File: config.mk
export PLATFORM = asap7
export DESIGN_NAME = mem_port_arbiter
export DESIGN_NICKNAME = d
export VERILOG_FILES = /design/src/rtl/mem_port_arbiter.sv
export SDC_FILE = /design/constraint.sdc
export NUM_CORES = 1
export LEC_CHECK = 0
export BUFFER_PORTS_ARGS = -buffer_cell BUFx2_ASAP7_75t_R
export CAP_MARGIN = 30
export CORE_ASPECT_RATIO = 1.5
export CORE_UTILIZATION = 30
export CORNER = TC
export DETAILED_ROUTE_END_ITERATION = 10
export PLACE_DENSITY = 0.6
export SYNTH_ARGS = -nofsm -noshare
export SYNTH_HDL_FRONTEND = slang
export SYNTH_SLANG_ARGS = --single-unit
File: constraint.sdc
# times in ps, capacitances in fF
create_clock -name clk -period 310 [get_ports clk]
set_input_delay 31 -clock clk [delete_from_list [all_inputs] [get_ports clk]]
set_output_delay 31 -clock clk [all_outputs]
set_load 2 [all_outputs]
File: src/rtl/mem_port_arbiter.sv
// Arbitrates the single-port data/stack memory between the CPU control path and an
// external loader/debug requester. Every access runs IDLE -> ISSUE -> WAIT -> DONE.
module mem_port_arbiter #(
  parameter int MEM_LAT      = 1,
  parameter int CPU_PRIORITY = 0,
  parameter int AW           = 16,
  parameter int DW           = 16
) (
  input  logic          clk,
  input  logic          reset,
  // Handshake: a requester raises req with we/addr/wdata stable and keeps it high until
  // it sees done. done is a one-cycle acknowledge and is the only qualifier of rdata.
  input  logic          cpu_req,
  input  logic          cpu_we,
  input  logic [AW-1:0] cpu_addr,
  input  logic [DW-1:0] cpu_wdata,
  output logic [DW-1:0] cpu_rdata,
  output logic          cpu_done,
  input  logic          ext_req,
  input  logic          ext_we,
  input  logic [AW-1:0] ext_addr,
  input  logic [DW-1:0] ext_wdata,
  output logic [DW-1:0] ext_rdata,
  output logic          ext_done,
  output logic          mem_en,
  output logic          mem_we,
  output logic [AW-1:0] mem_addr,
  output logic [DW-1:0] mem_wdata,
  input  logic [DW-1:0] mem_rdata,
  output logic          busy,
  output logic          owner
);

  localparam logic [1:0] ST_IDLE  = 2'd0;
  localparam logic [1:0] ST_ISSUE = 2'd1;
  localparam logic [1:0] ST_WAIT  = 2'd2;
  localparam logic [1:0] ST_DONE  = 2'd3;

  localparam logic [3:0] LAT_LOAD = 4'(MEM_LAT - 1);

  if (MEM_LAT < 1 || MEM_LAT > 15) begin : g_bad_mem_lat
    $error("mem_port_arbiter: MEM_LAT=%0d is outside 1..15", MEM_LAT);
  end

  logic [1:0]    state;
  logic [3:0]    lat_cnt;
  logic          last_grant;
  logic          lat_we;
  logic [AW-1:0] lat_addr;
  logic [DW-1:0] lat_wdata;
  logic          grant_ext;

  // A lone requester always wins; on a tie the CPU wins under fixed priority,
  // otherwise whichever side was not granted last.
  always_comb begin
    grant_ext = ext_req;
    if (cpu_req && ext_req) begin
      grant_ext = (CPU_PRIORITY != 0) ? 1'b0 : ~last_grant;
    end
  end

  always_ff @(posedge clk) begin
    if (reset) begin
      state      <= ST_IDLE;
      lat_cnt    <= '0;
      last_grant <= 1'b1;
      owner      <= 1'b0;
      lat_we     <= 1'b0;
      lat_addr   <= '0;
      lat_wdata  <= '0;
      cpu_rdata  <= '0;
      ext_rdata  <= '0;
    end else begin
      case (state)
        ST_IDLE: begin
          if (cpu_req || ext_req) begin
            owner      <= grant_ext;
            last_grant <= grant_ext;
            lat_we     <= grant_ext ? ext_we    : cpu_we;
            lat_addr   <= grant_ext ? ext_addr  : cpu_addr;
            lat_wdata  <= grant_ext ? ext_wdata : cpu_wdata;
            state      <= ST_ISSUE;
          end
        end
        ST_ISSUE: begin
          lat_cnt <= LAT_LOAD;
          state   <= ST_WAIT;
        end
        ST_WAIT: begin
          if (lat_cnt == 4'd0) begin
            if (!lat_we) begin
              if (owner) begin
                ext_rdata <= mem_rdata;
              end else begin
                cpu_rdata <= mem_rdata;
              end
            end
            state <= ST_DONE;
          end else begin
            lat_cnt <= lat_cnt - 4'd1;
          end
        end
        ST_DONE: begin
          state <= ST_IDLE;
        end
        default: begin
          state <= ST_IDLE;
        end
      endcase
    end
  end

  // Memory-side signals hold the latched access for its whole life and are zero in IDLE.
  assign busy      = (state != ST_IDLE);
  assign mem_en    = (state == ST_ISSUE);
  assign mem_we    = busy & lat_we;
  assign mem_addr  = busy ? lat_addr  : '0;
  assign mem_wdata = busy ? lat_wdata : '0;
  assign cpu_done  = (state == ST_DONE) & ~owner;
  assign ext_done  = (state == ST_DONE) &  owner;

endmodule

# After elaboration in Yosys (flattened, before gate mapping)
# Cells that the tools add are included.
# op_classes
n_bitwise	6
n_mux	11
addsub	1
reduce_logical	11
eq_ne	6
# ops
cell	count
16-bit two-way mux	4
2-bit one-hot mux with 4 select lines	1
4-bit one-hot mux with 2 select lines	1
4-bit AND reduction	2
2-bit != test, second input constant	3
2-bit AND reduction	3
2-bit equality test, second input constant	2
4-bit logical NOT	1
2-bit two-way mux	2
4-bit two-way mux	1
2-bit nonzero test	2
4-bit by 1-bit subtractor with 4-bit output, second input constant	1
1-bit AND	3
1-bit inverter	3
2-bit by 1-bit equality test with 1-bit output, second input constant	1
2-bit logical NOT	1
1-bit two-way mux	2
1-bit logical AND	1
1-bit logical OR	1
# word_totals
word_cells	44
regBits	73
in_bits	86

# Depth between registers and ports, before layout
# Gate-level depths: netlist (run 1).
# depth
depth_word	3
mapped_depth	7
depth_no_buf	4

# Worst setup path before layout (run 1)
# OpenSTA, ideal clock, no wires.
# synth_timing
path_kind	register to register
from	register state[0]
to	register cpu_rdata[0]
slack_ps	54.8
required_time_ps	289.9
arrival_time_ps	235.1
setup_time_ps	20.1
path_stages_with_launch	6
path_cell_list	DFFHQNx1 -> AND4x2 -> AND5x2 -> BUFx6f -> OR2x2 -> OA211x2
# synth_via
elab_chain_len	2
# synth_rtl
element	line_no	text
from (decl)	45	logic [1:0] state;
from (signal assigned)	64	state <= ST_IDLE;
from (signal assigned)	82	state <= ST_ISSUE;
from (signal assigned)	87	state <= ST_WAIT;
2-bit equality test	74	case (state)
4-bit AND reduction (no source line)	n/a	
to (signal assigned)	95	cpu_rdata <= mem_rdata;
to (decl)	17	output logic [DW-1:0] cpu_rdata,
# No other way between the ends.
# A chain may end at the register's enable or synchronous reset.

# Worst setup path in the final report (run 1)
# layout_timing
from	register state[0]
to	output port mem_wdata[0]
# layout_via
elab_chain_len	2
# layout_rtl
element	line_no	text
2-bit nonzero test	114	assign busy = (state != ST_IDLE);
16-bit two-way mux	118	assign mem_wdata = busy ? lat_wdata : '0;
to (decl)	28	output logic [DW-1:0] mem_wdata,
# No other way between the ends.

==> results_dict.tcl, run 1 <==
set metrics [dict create \
    grt_usage_pct 6.99 \
    hpwlAfterDp_um 965 \
    maxCapViolCount 0 \
    reg2reg_to "ext_rdata[10]$_SDFFE_PP0P_" \
    wl_m4_um 104 \
    rsz0062_at_grt "no" \
    clk_latency_ps 63 \
    fillers 879 \
    fin_crit_ps 296 \
    whs_ps 2.57 \
    slowest_stage "DFFHQNx2" \
    hold_path_depth 2 \
    async_flop_share_pct 0 \
    synthesis.area_sq_um 51.9 \
    required_ps 279 \
    yosys_warnings 1 \
    final_area_sq_um 68.4 \
    area_growth_pct 31.8 \
    dp_slack_ps 42.8 \
    firstDrtPassIters 3 \
    ys.flop_type "DFFHQNx1" \
    die_area_sq_um 231 \
    drc_errors 0 \
    fmax_mhz 3380 \
    syn_avg_cell_area_sq_um 0.126 \
    hold_violations 0 \
    dpl_cell_area_sq_um 64.8 \
    critPathLaunchType "flip-flop" \
    cts-htree-levels 3 \
    crit_fanout 35 \
    ys_seq_area_share_pct 41.0 \
    row_count 59 \
    yosys.area.top_type "DFFHQNx1" \
    clk_path_buf_depth 2 \
    hold_path.startpoint "reset" \
    min_path_type "primary input to flip-flop" \
    yosysMostFrequentCell "DFFHQNx1" \
    end_kind "primary output" \
    wl_m2_um 494 \
    p_comb_share_pct 30.1 \
    num_antenna_cells 0 \
    r2r_start "lat_cnt[0]$_SDFFE_PP0P_" \
    reg2reg_depth 4 \
    synth_area_leaders "DFFHQNx1, OA211x2, AND2x2" \
    min_period_over_period_pct 95.4 \
    cpPeakStageDelay_ps 72 \
    vias 4162 \
    multi_input_area_sq_um 26.1 \
    grt_max_degree 44 \
    swShare_pct 29.6 \
    power_density_nw_per_um2 11900 \
    yosys_register_bits 73 \
    finalMaxSlewViolations 0 \
    internal_power_w 0.000575 \
    regArea_sq_um 21.3 \
    p_leak_nw 62.4 \
    setup_viol 0 \
    slew_headroom_pct 59.4 \
    nets 659 \
    fin_setup_tns_ps 0 \
    antenna_left 0 \
    critPathTopFamily "flip-flops" \
    vias_per_cell 5.99 \
    final_util_pct 40.2 \
    crit_arrival_ps 265 \
    coreArea_sq_um 170 \
    synth.top_cell.area_share_pct 41.0 \
    grt-ovfl-total 0 \
    critPathKind "flip-flop to primary output" \
    r2r_slack_ps 44 \
    synthTopCellsByCount "DFFHQNx1, OA211x2, INVx1" \
    initial_core_util_pct 30.5 \
    seqPwrFrac_pct 42.7 \
    status "completed" \
    p_clk_share_pct 27.2 \
    whs_endpoint "last_grant$_SDFFE_PP1P_" \
    synth_cells 411 \
    grt_pass1_wl_um 2060 \
    numCtsBuffers 9 \
    clkSinkCount 73 \
    drive_gt1_share_pct 59.6 \
    synthDistinctLibCells 27 \
    ir_drop_mv 4.37 \
    clkTransAtPathRegs_ps 23 \
    m3_wirelength_um 632 \
    fin_ws_ps 14.1 \
    first_iter_violations 49 \
    wl_um 1310 \
    wl_per_cell_um 1.88 \
    io_buffers 155 \
    path_buf_inv 2 \
    grt_pass1_vias 4256 \
    cts-root-buf "BUFx4" \
    worst_pin_slew_ps 130 \
    pin_count 156 \
    globalplace.congestion 0.544 \
    die_x_um 12.7 \
    crit_chain "AND2x2, BUFx8, NOR2x1, BUFx2" \
    tritoncts "done" \
    syn-num-nets 497 \
    fp.dieH_um 18.1 \
    clock_skew_ps 4.27 \
    p_sw_w 0.000242 \
]
-- power groups by stage --
stage / combinational [W] / clock (W) / sequential (W)
2_1_floorplan: 0.000186 / 0 / 0.000359
3_3_place_gp: 0.000239 / 0 / 0.000361
3_5_place_dp: 0.000241 / 0 / 0.000361
4_1_cts: 0.000245 / 0.000226 / 0.000349
5_1_grt: 0.000260 / 0.000235 / 0.000351
6_report: 0.000246 / 0.000222 / 0.000349
-- cells by family (layout without fill, tap and decap cells) --
group                  Yosys count  count (layout)  synth area share, %
flip-flops                      73              73                 41.0
buffers and inverters           73             239                 8.68
AO/OA/AOI/OAI                  109             109                 22.6
AND/OR/NAND/NOR                156             156                 27.7
-- registers in the layout, indices dropped and copies added, names as in the netlist --
| name | cells |
|---|---|
| last_grant | 1 |
| ext_rdata | 16 |
| owner | 1 |
| lat_addr | 16 |
| state | 2 |
| lat_cnt | 4 |
| cpu_rdata | 16 |
| lat_wdata | 16 |
| lat_we | 1 |
-- worst max-delay path by stage --
stage                     startpoint                   endpoint  slack, ps  depth (start not counted)
3_3_place_gp   state[0]$_SDFFE_PP0P_  ext_rdata[5]$_SDFFE_PP0P_         46                          4
3_5_place_dp   state[0]$_SDFFE_PP0P_  ext_rdata[9]$_SDFFE_PP0P_         43                          4
6_report       state[0]$_SDFFE_PP0P_               mem_wdata[0]         14                          4
2_1_floorplan  state[0]$_SDFFE_PP0P_  cpu_rdata[0]$_SDFFE_PP0P_         55                          5
4_1_cts        state[0]$_SDFFE_PP0P_               mem_wdata[0]          3                          4
5_1_grt        state[0]$_SDFFE_PP0P_               mem_wdata[4]          3                          4
-- cell usage in the layout (no fill, tap or decap), types with 2 or more instances in the layout --
cell type and n:
BUFx2 171, DFFHQNx1 72, OA211x2 66, INVx1 41, AND2x2 38, NAND2x1 36, AO21x1 34, NOR2x1 33
OR2x2 32, BUFx4 9, OR4x1 5, BUFx3 5, INVx2 3, OA21x2 3, BUFx6f 3, AND3x1 2
OR3x1 2, OAI21x1 2, AND4x2 2, NAND2x2 2, AND5x2 2, BUFx10 2
-- per-layer routing --
layer / vias up / GRT usage (%) / share of wire [%]
M6: 0 / 0 / 0
M1: 1693 / - / -
M7: - / 0 / 0
M4: 89 / 2.82 / 8.0
M5: 0 / 2.88 / 5.7
M3: 232 / 14.3 / 48
M2: 2148 / 14.1 / 38
-- repair_timing --
action | in CTS | in global routing
hold endpoints to repair | 32 | 0
resized for setup | 0 | 2
hold buffers | 16 | 0
endpoints found under the setup margin | 0 | 23
setup buffers | 0 | 4
-- per-stage QoR --
stage	power, W	std cells
floorplan	0.000545	411
global placement	0.000600	660
detailed placement	0.000602	660
CTS	0.000820	691
global route	0.000845	695
finish	0.000817	695
-- area by class of cell --
type	instances	share of cell area [%]
clock inverters	2	0.256
well taps	118	5.03
inverters	44	2.88
repair buffers	180	19.8
clock buffers	13	2.75
multi-input cells	265	38.2
flip-flops and latches	73	31.1
Power figures use the tool's default switching activity.
==> run 2: changes to the inputs <==
- GPL_TIMING_DRIVEN: default -> 0
==> run 2 against run 1 <==
Non-clock buffer count increased by 23; critical path depth is 1 higher; routed wire length is 2.7% higher; cell count is 3.3% higher; die area did not move; maximum frequency increased by 1.6%; combinational power is 5% higher; total power rose by 1.3%; critical path type unchanged.
==> results_dict.tcl, run 2 (synthesized netlist as in run 1, its figures left out) <==
set metrics [dict create \
    status "completed" \
    dpl_cell_area_sq_um 66.6 \
    fin_setup_tns_ps 0 \
    vias_per_cell 5.79 \
    row_count 59 \
    numCtsBuffers 9 \
    cpPeakStageDelay_ps 64 \
    nets 682 \
    fillers 917 \
    num_antenna_cells 0 \
    grt_usage_pct 7.24 \
    critPathTopFamily "buffers and inverters" \
    multi_input_area_sq_um 26.1 \
    fin_crit_ps 291 \
    r2r_slack_ps 33 \
    firstDrtPassIters 3 \
    coreArea_sq_um 170 \
    finalMaxSlewViolations 0 \
    p_leak_nw 64.9 \
    clk_path_buf_depth 2 \
    path_buf_inv 3 \
    setup_viol 0 \
    grt-ovfl-total 0 \
    fmax_mhz 3430 \
    initial_core_util_pct 30.5 \
    clk_latency_ps 63 \
    crit_arrival_ps 260 \
    final_cell_mix "BUFx2, DFFHQNx1, OA211x2" \
    vias 4160 \
    power_density_nw_per_um2 11800 \
    pin_count 156 \
    final_util_pct 41.2 \
    first_iter_violations 57 \
    final_area_sq_um 70.2 \
    cts-root-buf "BUFx4" \
    worst_pin_slew_ps 62.6 \
    required_ps 279 \
    ir_drop_mv 4.47 \
    crit_fanout 10 \
    maxCapViolCount 0 \
    antenna_left 0 \
    fp.dieH_um 18.1 \
    critPathKind "flip-flop to primary output" \
    globalplace.congestion 0.531 \
    io_buffers 155 \
    stdcell_count 718 \
    critPathLaunchType "flip-flop" \
    drc_errors 0 \
    clkTransAtPathRegs_ps 24 \
    die_area_sq_um 231 \
    die_x_um 12.7 \
    cts-htree-levels 3 \
    crit_chain "AND2x2, BUFx4f, BUFx3, NOR2x1, BUFx2" \
    regArea_sq_um 21.3 \
    min_path_type "primary input to flip-flop" \
    drive_gt1_share_pct 61.0 \
    hold_violations 0 \
    dp_cells 684 \
    slowest_stage "DFFHQNx1" \
    grt_max_degree 13 \
    rsz0062_at_grt "no" \
    grt_pass1_wl_um 2130 \
    mostFrequentLayoutCell "BUFx2" \
    clock_skew_ps 3.45 \
    clkSinkCount 73 \
    tritoncts "done" \
    grt_pass1_vias 4387 \
    slew_headroom_pct 80.4 \
    wl_per_cell_um 1.87 \
    end_kind "primary output" \
    total_power_w 0.000828 \
    min_period_over_period_pct 93.9 \
    wl_um 1340 \
    area_growth_pct 35.2 \
    hpwlAfterDp_um 1070 \
]
-- run 2: cell types whose count changed in the layout (fill, tap and decap cells not counted) --
cell | before | now
BUFx8 | 1 | 0
BUFx2 | 171 | 189
INVx2 | 3 | 2
INVx1 | 41 | 42
BUFx3 | 5 | 8
BUFx6f | 3 | 5
BUFx4f | 1 | 2
-- run 2: power breakdown --
part | switching [W] | internal (W) | total, W
clock network | 0.000102 | 0.000120 | 0.000222
logic | 0.000121 | 0.000136 | 0.000258
registers | 0.0000218 | 0.000326 | 0.000348
-- run 2: layer usage --
layer | vias to the layer above | share of wire, % | routed length (um) | global-route usage [%]
M7 | - | 0 | 0 | 0
M6 | 0 | 0 | 0 | 0
M5 | 2 | 4.8 | 65 | 2.78
M4 | 79 | 8.9 | 119 | 3.17
M3 | 216 | 49 | 663 | 15.3
M2 | 2124 | 37 | 493 | 14.1
M1 | 1739 | - | - | -
-- run 2: timing repair --
action	4_1_cts	5_1_grt
pin swaps	0	0
setup buffers	0	3
hold buffers	16	0
gates resized for setup	4	0
endpoints found under the setup margin	30	30
endpoints found under the hold margin	32	0
-- run 2: per-stage QoR --
| stage | hold slack [ps] | worst slack [ps] |
|---|---|---|
| 6_report | 1.32 | 18.8 |
| 2_1_floorplan | 40.1 | 54.8 |
| 3_5_place_dp | 68.5 | 29.8 |
| 3_3_place_gp | 68.4 | 32.5 |
| 5_1_grt | 0.989 | 8.71 |
| 4_1_cts | 0.387 | 1.38 |
-- run 2: path summary, 6_finish.rpt --
path	startpoint	end	cells past startpoint
worst max-delay path	state[1]$_SDFFE_PP0P_	mem_wdata[0]	5
worst min-delay path	reset	last_grant$_SDFFE_PP1P_	2
worst max register to register	state[0]$_SDFFE_PP0P_	cpu_rdata[4]$_SDFFE_PP0P_	6
worst min register to register	lat_cnt[1]$_SDFFE_PP0P_	lat_cnt[1]$_SDFFE_PP0P_	2
-- run 2: cell type report --
type                       instances  share of cell area [%]
tap                              118                    4.90
clock buffer                      13                    2.68
timing repair buffer             174                    18.1
buffer                            29                    3.70
sequential                        73                    30.3
inverter                          44                    2.78
multi-input combinational        265                    37.2
clock inverter                     2                   0.249
==> run 3: changes to the inputs <==
- MAX_ROUTING_LAYER: default -> M5
==> run 3 against run 2 <==
Critical path depth stayed put; maximum frequency is 0.24% higher; core utilization stayed put; register-to-register slack hardly changed; first-iteration DRC count is 5.3% higher; sequential share of layout area stayed put; non-clock buffer count stayed put; cell count stayed put; combinational power hardly changed; routed wire length is 0.15% higher.
==> results_dict.tcl, run 3 (synthesized netlist as in run 1, its figures left out) <==
set metrics [dict create \
    status "completed" \
    critPathLaunchType "flip-flop" \
    row_count 59 \
    rsz0062_at_grt "no" \
    min_path_type "primary input to flip-flop" \
    hpwlAfterDp_um 1070 \
    ir_drop_mv 4.47 \
    min_period_over_period_pct 93.7 \
    setup_viol 0 \
    critPathKind "flip-flop to primary output" \
    grt_max_degree 13 \
    slew_headroom_pct 80.5 \
    wl_m2_um 512 \
    io_buffers 155 \
    antenna_left 0 \
    clkTransAtPathRegs_ps 24 \
    drive_gt1_share_pct 61.0 \
    grt_pass1_wl_um 2130 \
    nets 682 \
    wl_um 1340 \
    r2r_start "state[0]$_SDFFE_PP0P_" \
    drc_errors 0 \
    maxCapViolCount 0 \
    grt_usage_pct 9.44 \
    clkSinkCount 73 \
    clk_latency_ps 63 \
    wl_per_cell_um 1.87 \
    coreArea_sq_um 170 \
    stdcell_count 718 \
    end_kind "primary output" \
    mostFrequentLayoutCell "BUFx2" \
    vias 4177 \
    startpoint "state[1]$_SDFFE_PP0P_" \
    clock_skew_ps 3.46 \
    area_growth_pct 35.2 \
    required_ps 279 \
    hold_violations 0 \
    initial_core_util_pct 30.5 \
    vias_per_cell 5.82 \
    crit_arrival_ps 259 \
    power_density_nw_per_um2 11800 \
    num_antenna_cells 0 \
    die_area_sq_um 231 \
    dp_cells 684 \
    die_x_um 12.7 \
    firstDrtPassIters 2 \
    grt-ovfl-total 0 \
    worst_pin_slew_ps 62.5 \
    grt_pass1_vias 4377 \
    p_leak_nw 64.9 \
    hold_path.startpoint "reset" \
    m3_wirelength_um 656 \
    tritoncts "done" \
    clk_path_buf_depth 2 \
    globalplace.congestion 0.569 \
    numCtsBuffers 9 \
    final_cell_mix "BUFx2, DFFHQNx1, OA211x2" \
    fmax_mhz 3440 \
    cts-htree-levels 3 \
    fp.dieH_um 18.1 \
    fin_crit_ps 290 \
    first_iter_violations 60 \
    finalMaxSlewViolations 0 \
    wl_m4_um 105 \
    pin_count 156 \
    cts-root-buf "BUFx4" \
    crit_fanout 10 \
    fin_setup_tns_ps 0 \
]
## run 3: cell counts in the layout (fill, tap and decap cells not counted)
Identical to the previous run, type by type.
## run 3: stage by stage
step / utilization (%) / worst slack, ps / total power, W / area [sq um] / hold slack, ps
floorplan: - / 54.8 / 0.000545 / 51.9 / 40.1
global placement: 39.1 / 32.5 / 0.000612 / 66.6 / 68.4
detailed placement: 39.1 / 29.7 / 0.000614 / 66.6 / 68.6
CTS: 41.1 / 1.29 / 0.000833 / 69.9 / 0.367
global route: 41.2 / 8.56 / 0.000858 / 70.2 / 0.986
finish: 41.2 / 19.5 / 0.000828 / 70.2 / 1.78
## run 3: final timing paths
kind	end	slack [ps]	cells past startpoint
setup reg to reg	cpu_rdata[4]$_SDFFE_PP0P_	32	6
hold reg to reg	lat_cnt[1]$_SDFFE_PP0P_	80	2
setup / recovery	mem_wdata[0]	20	5
hold / removal	last_grant$_SDFFE_PP1P_	2	2
## run 3: area by class of cell
class / count / area (sq um)
Buffer: 29 / 2.60
Clock buffer: 13 / 1.88
Clock inverter: 2 / 0.175
Fill cell: 917 / 100
Inverter: 44 / 1.95
Multi-Input combinational cell: 265 / 26.1
Sequential cell: 73 / 21.3
Tap cell: 118 / 3.44
Timing Repair Buffer: 174 / 12.7
## run 3: where the power goes
group / switching, W / leakage (nW) / internal [W]
clock: 0.000102 / 2.75 / 0.000120
sequential: 0.0000218 / 16.4 / 0.000326
combinational: 0.000121 / 45.8 / 0.000136
total: 0.000245 / 64.9 / 0.000583
## run 3: timing repair
action / in CTS / in global routing
hold endpoints to repair: 32 / 0
hold buffers: 16 / 0
pin swaps: 0 / 0
setup buffers: 0 / 3
endpoints found under the setup margin: 30 / 30
resized for setup: 4 / 0
## run 3: per-layer routing
metal	part of all wire, %	global-route usage (%)
M7	0	-
M6	0	-
M5	5.1	2.87
M4	7.8	2.72
M3	49	15.2
M2	38	14.5
## run 3: worst max-delay path: stages, from the launching register on
cell and delay (ps):
DFFHQNx1 64, AND2x2 27, BUFx4f 25, BUFx3 36
NOR2x1 17, BUFx2 24
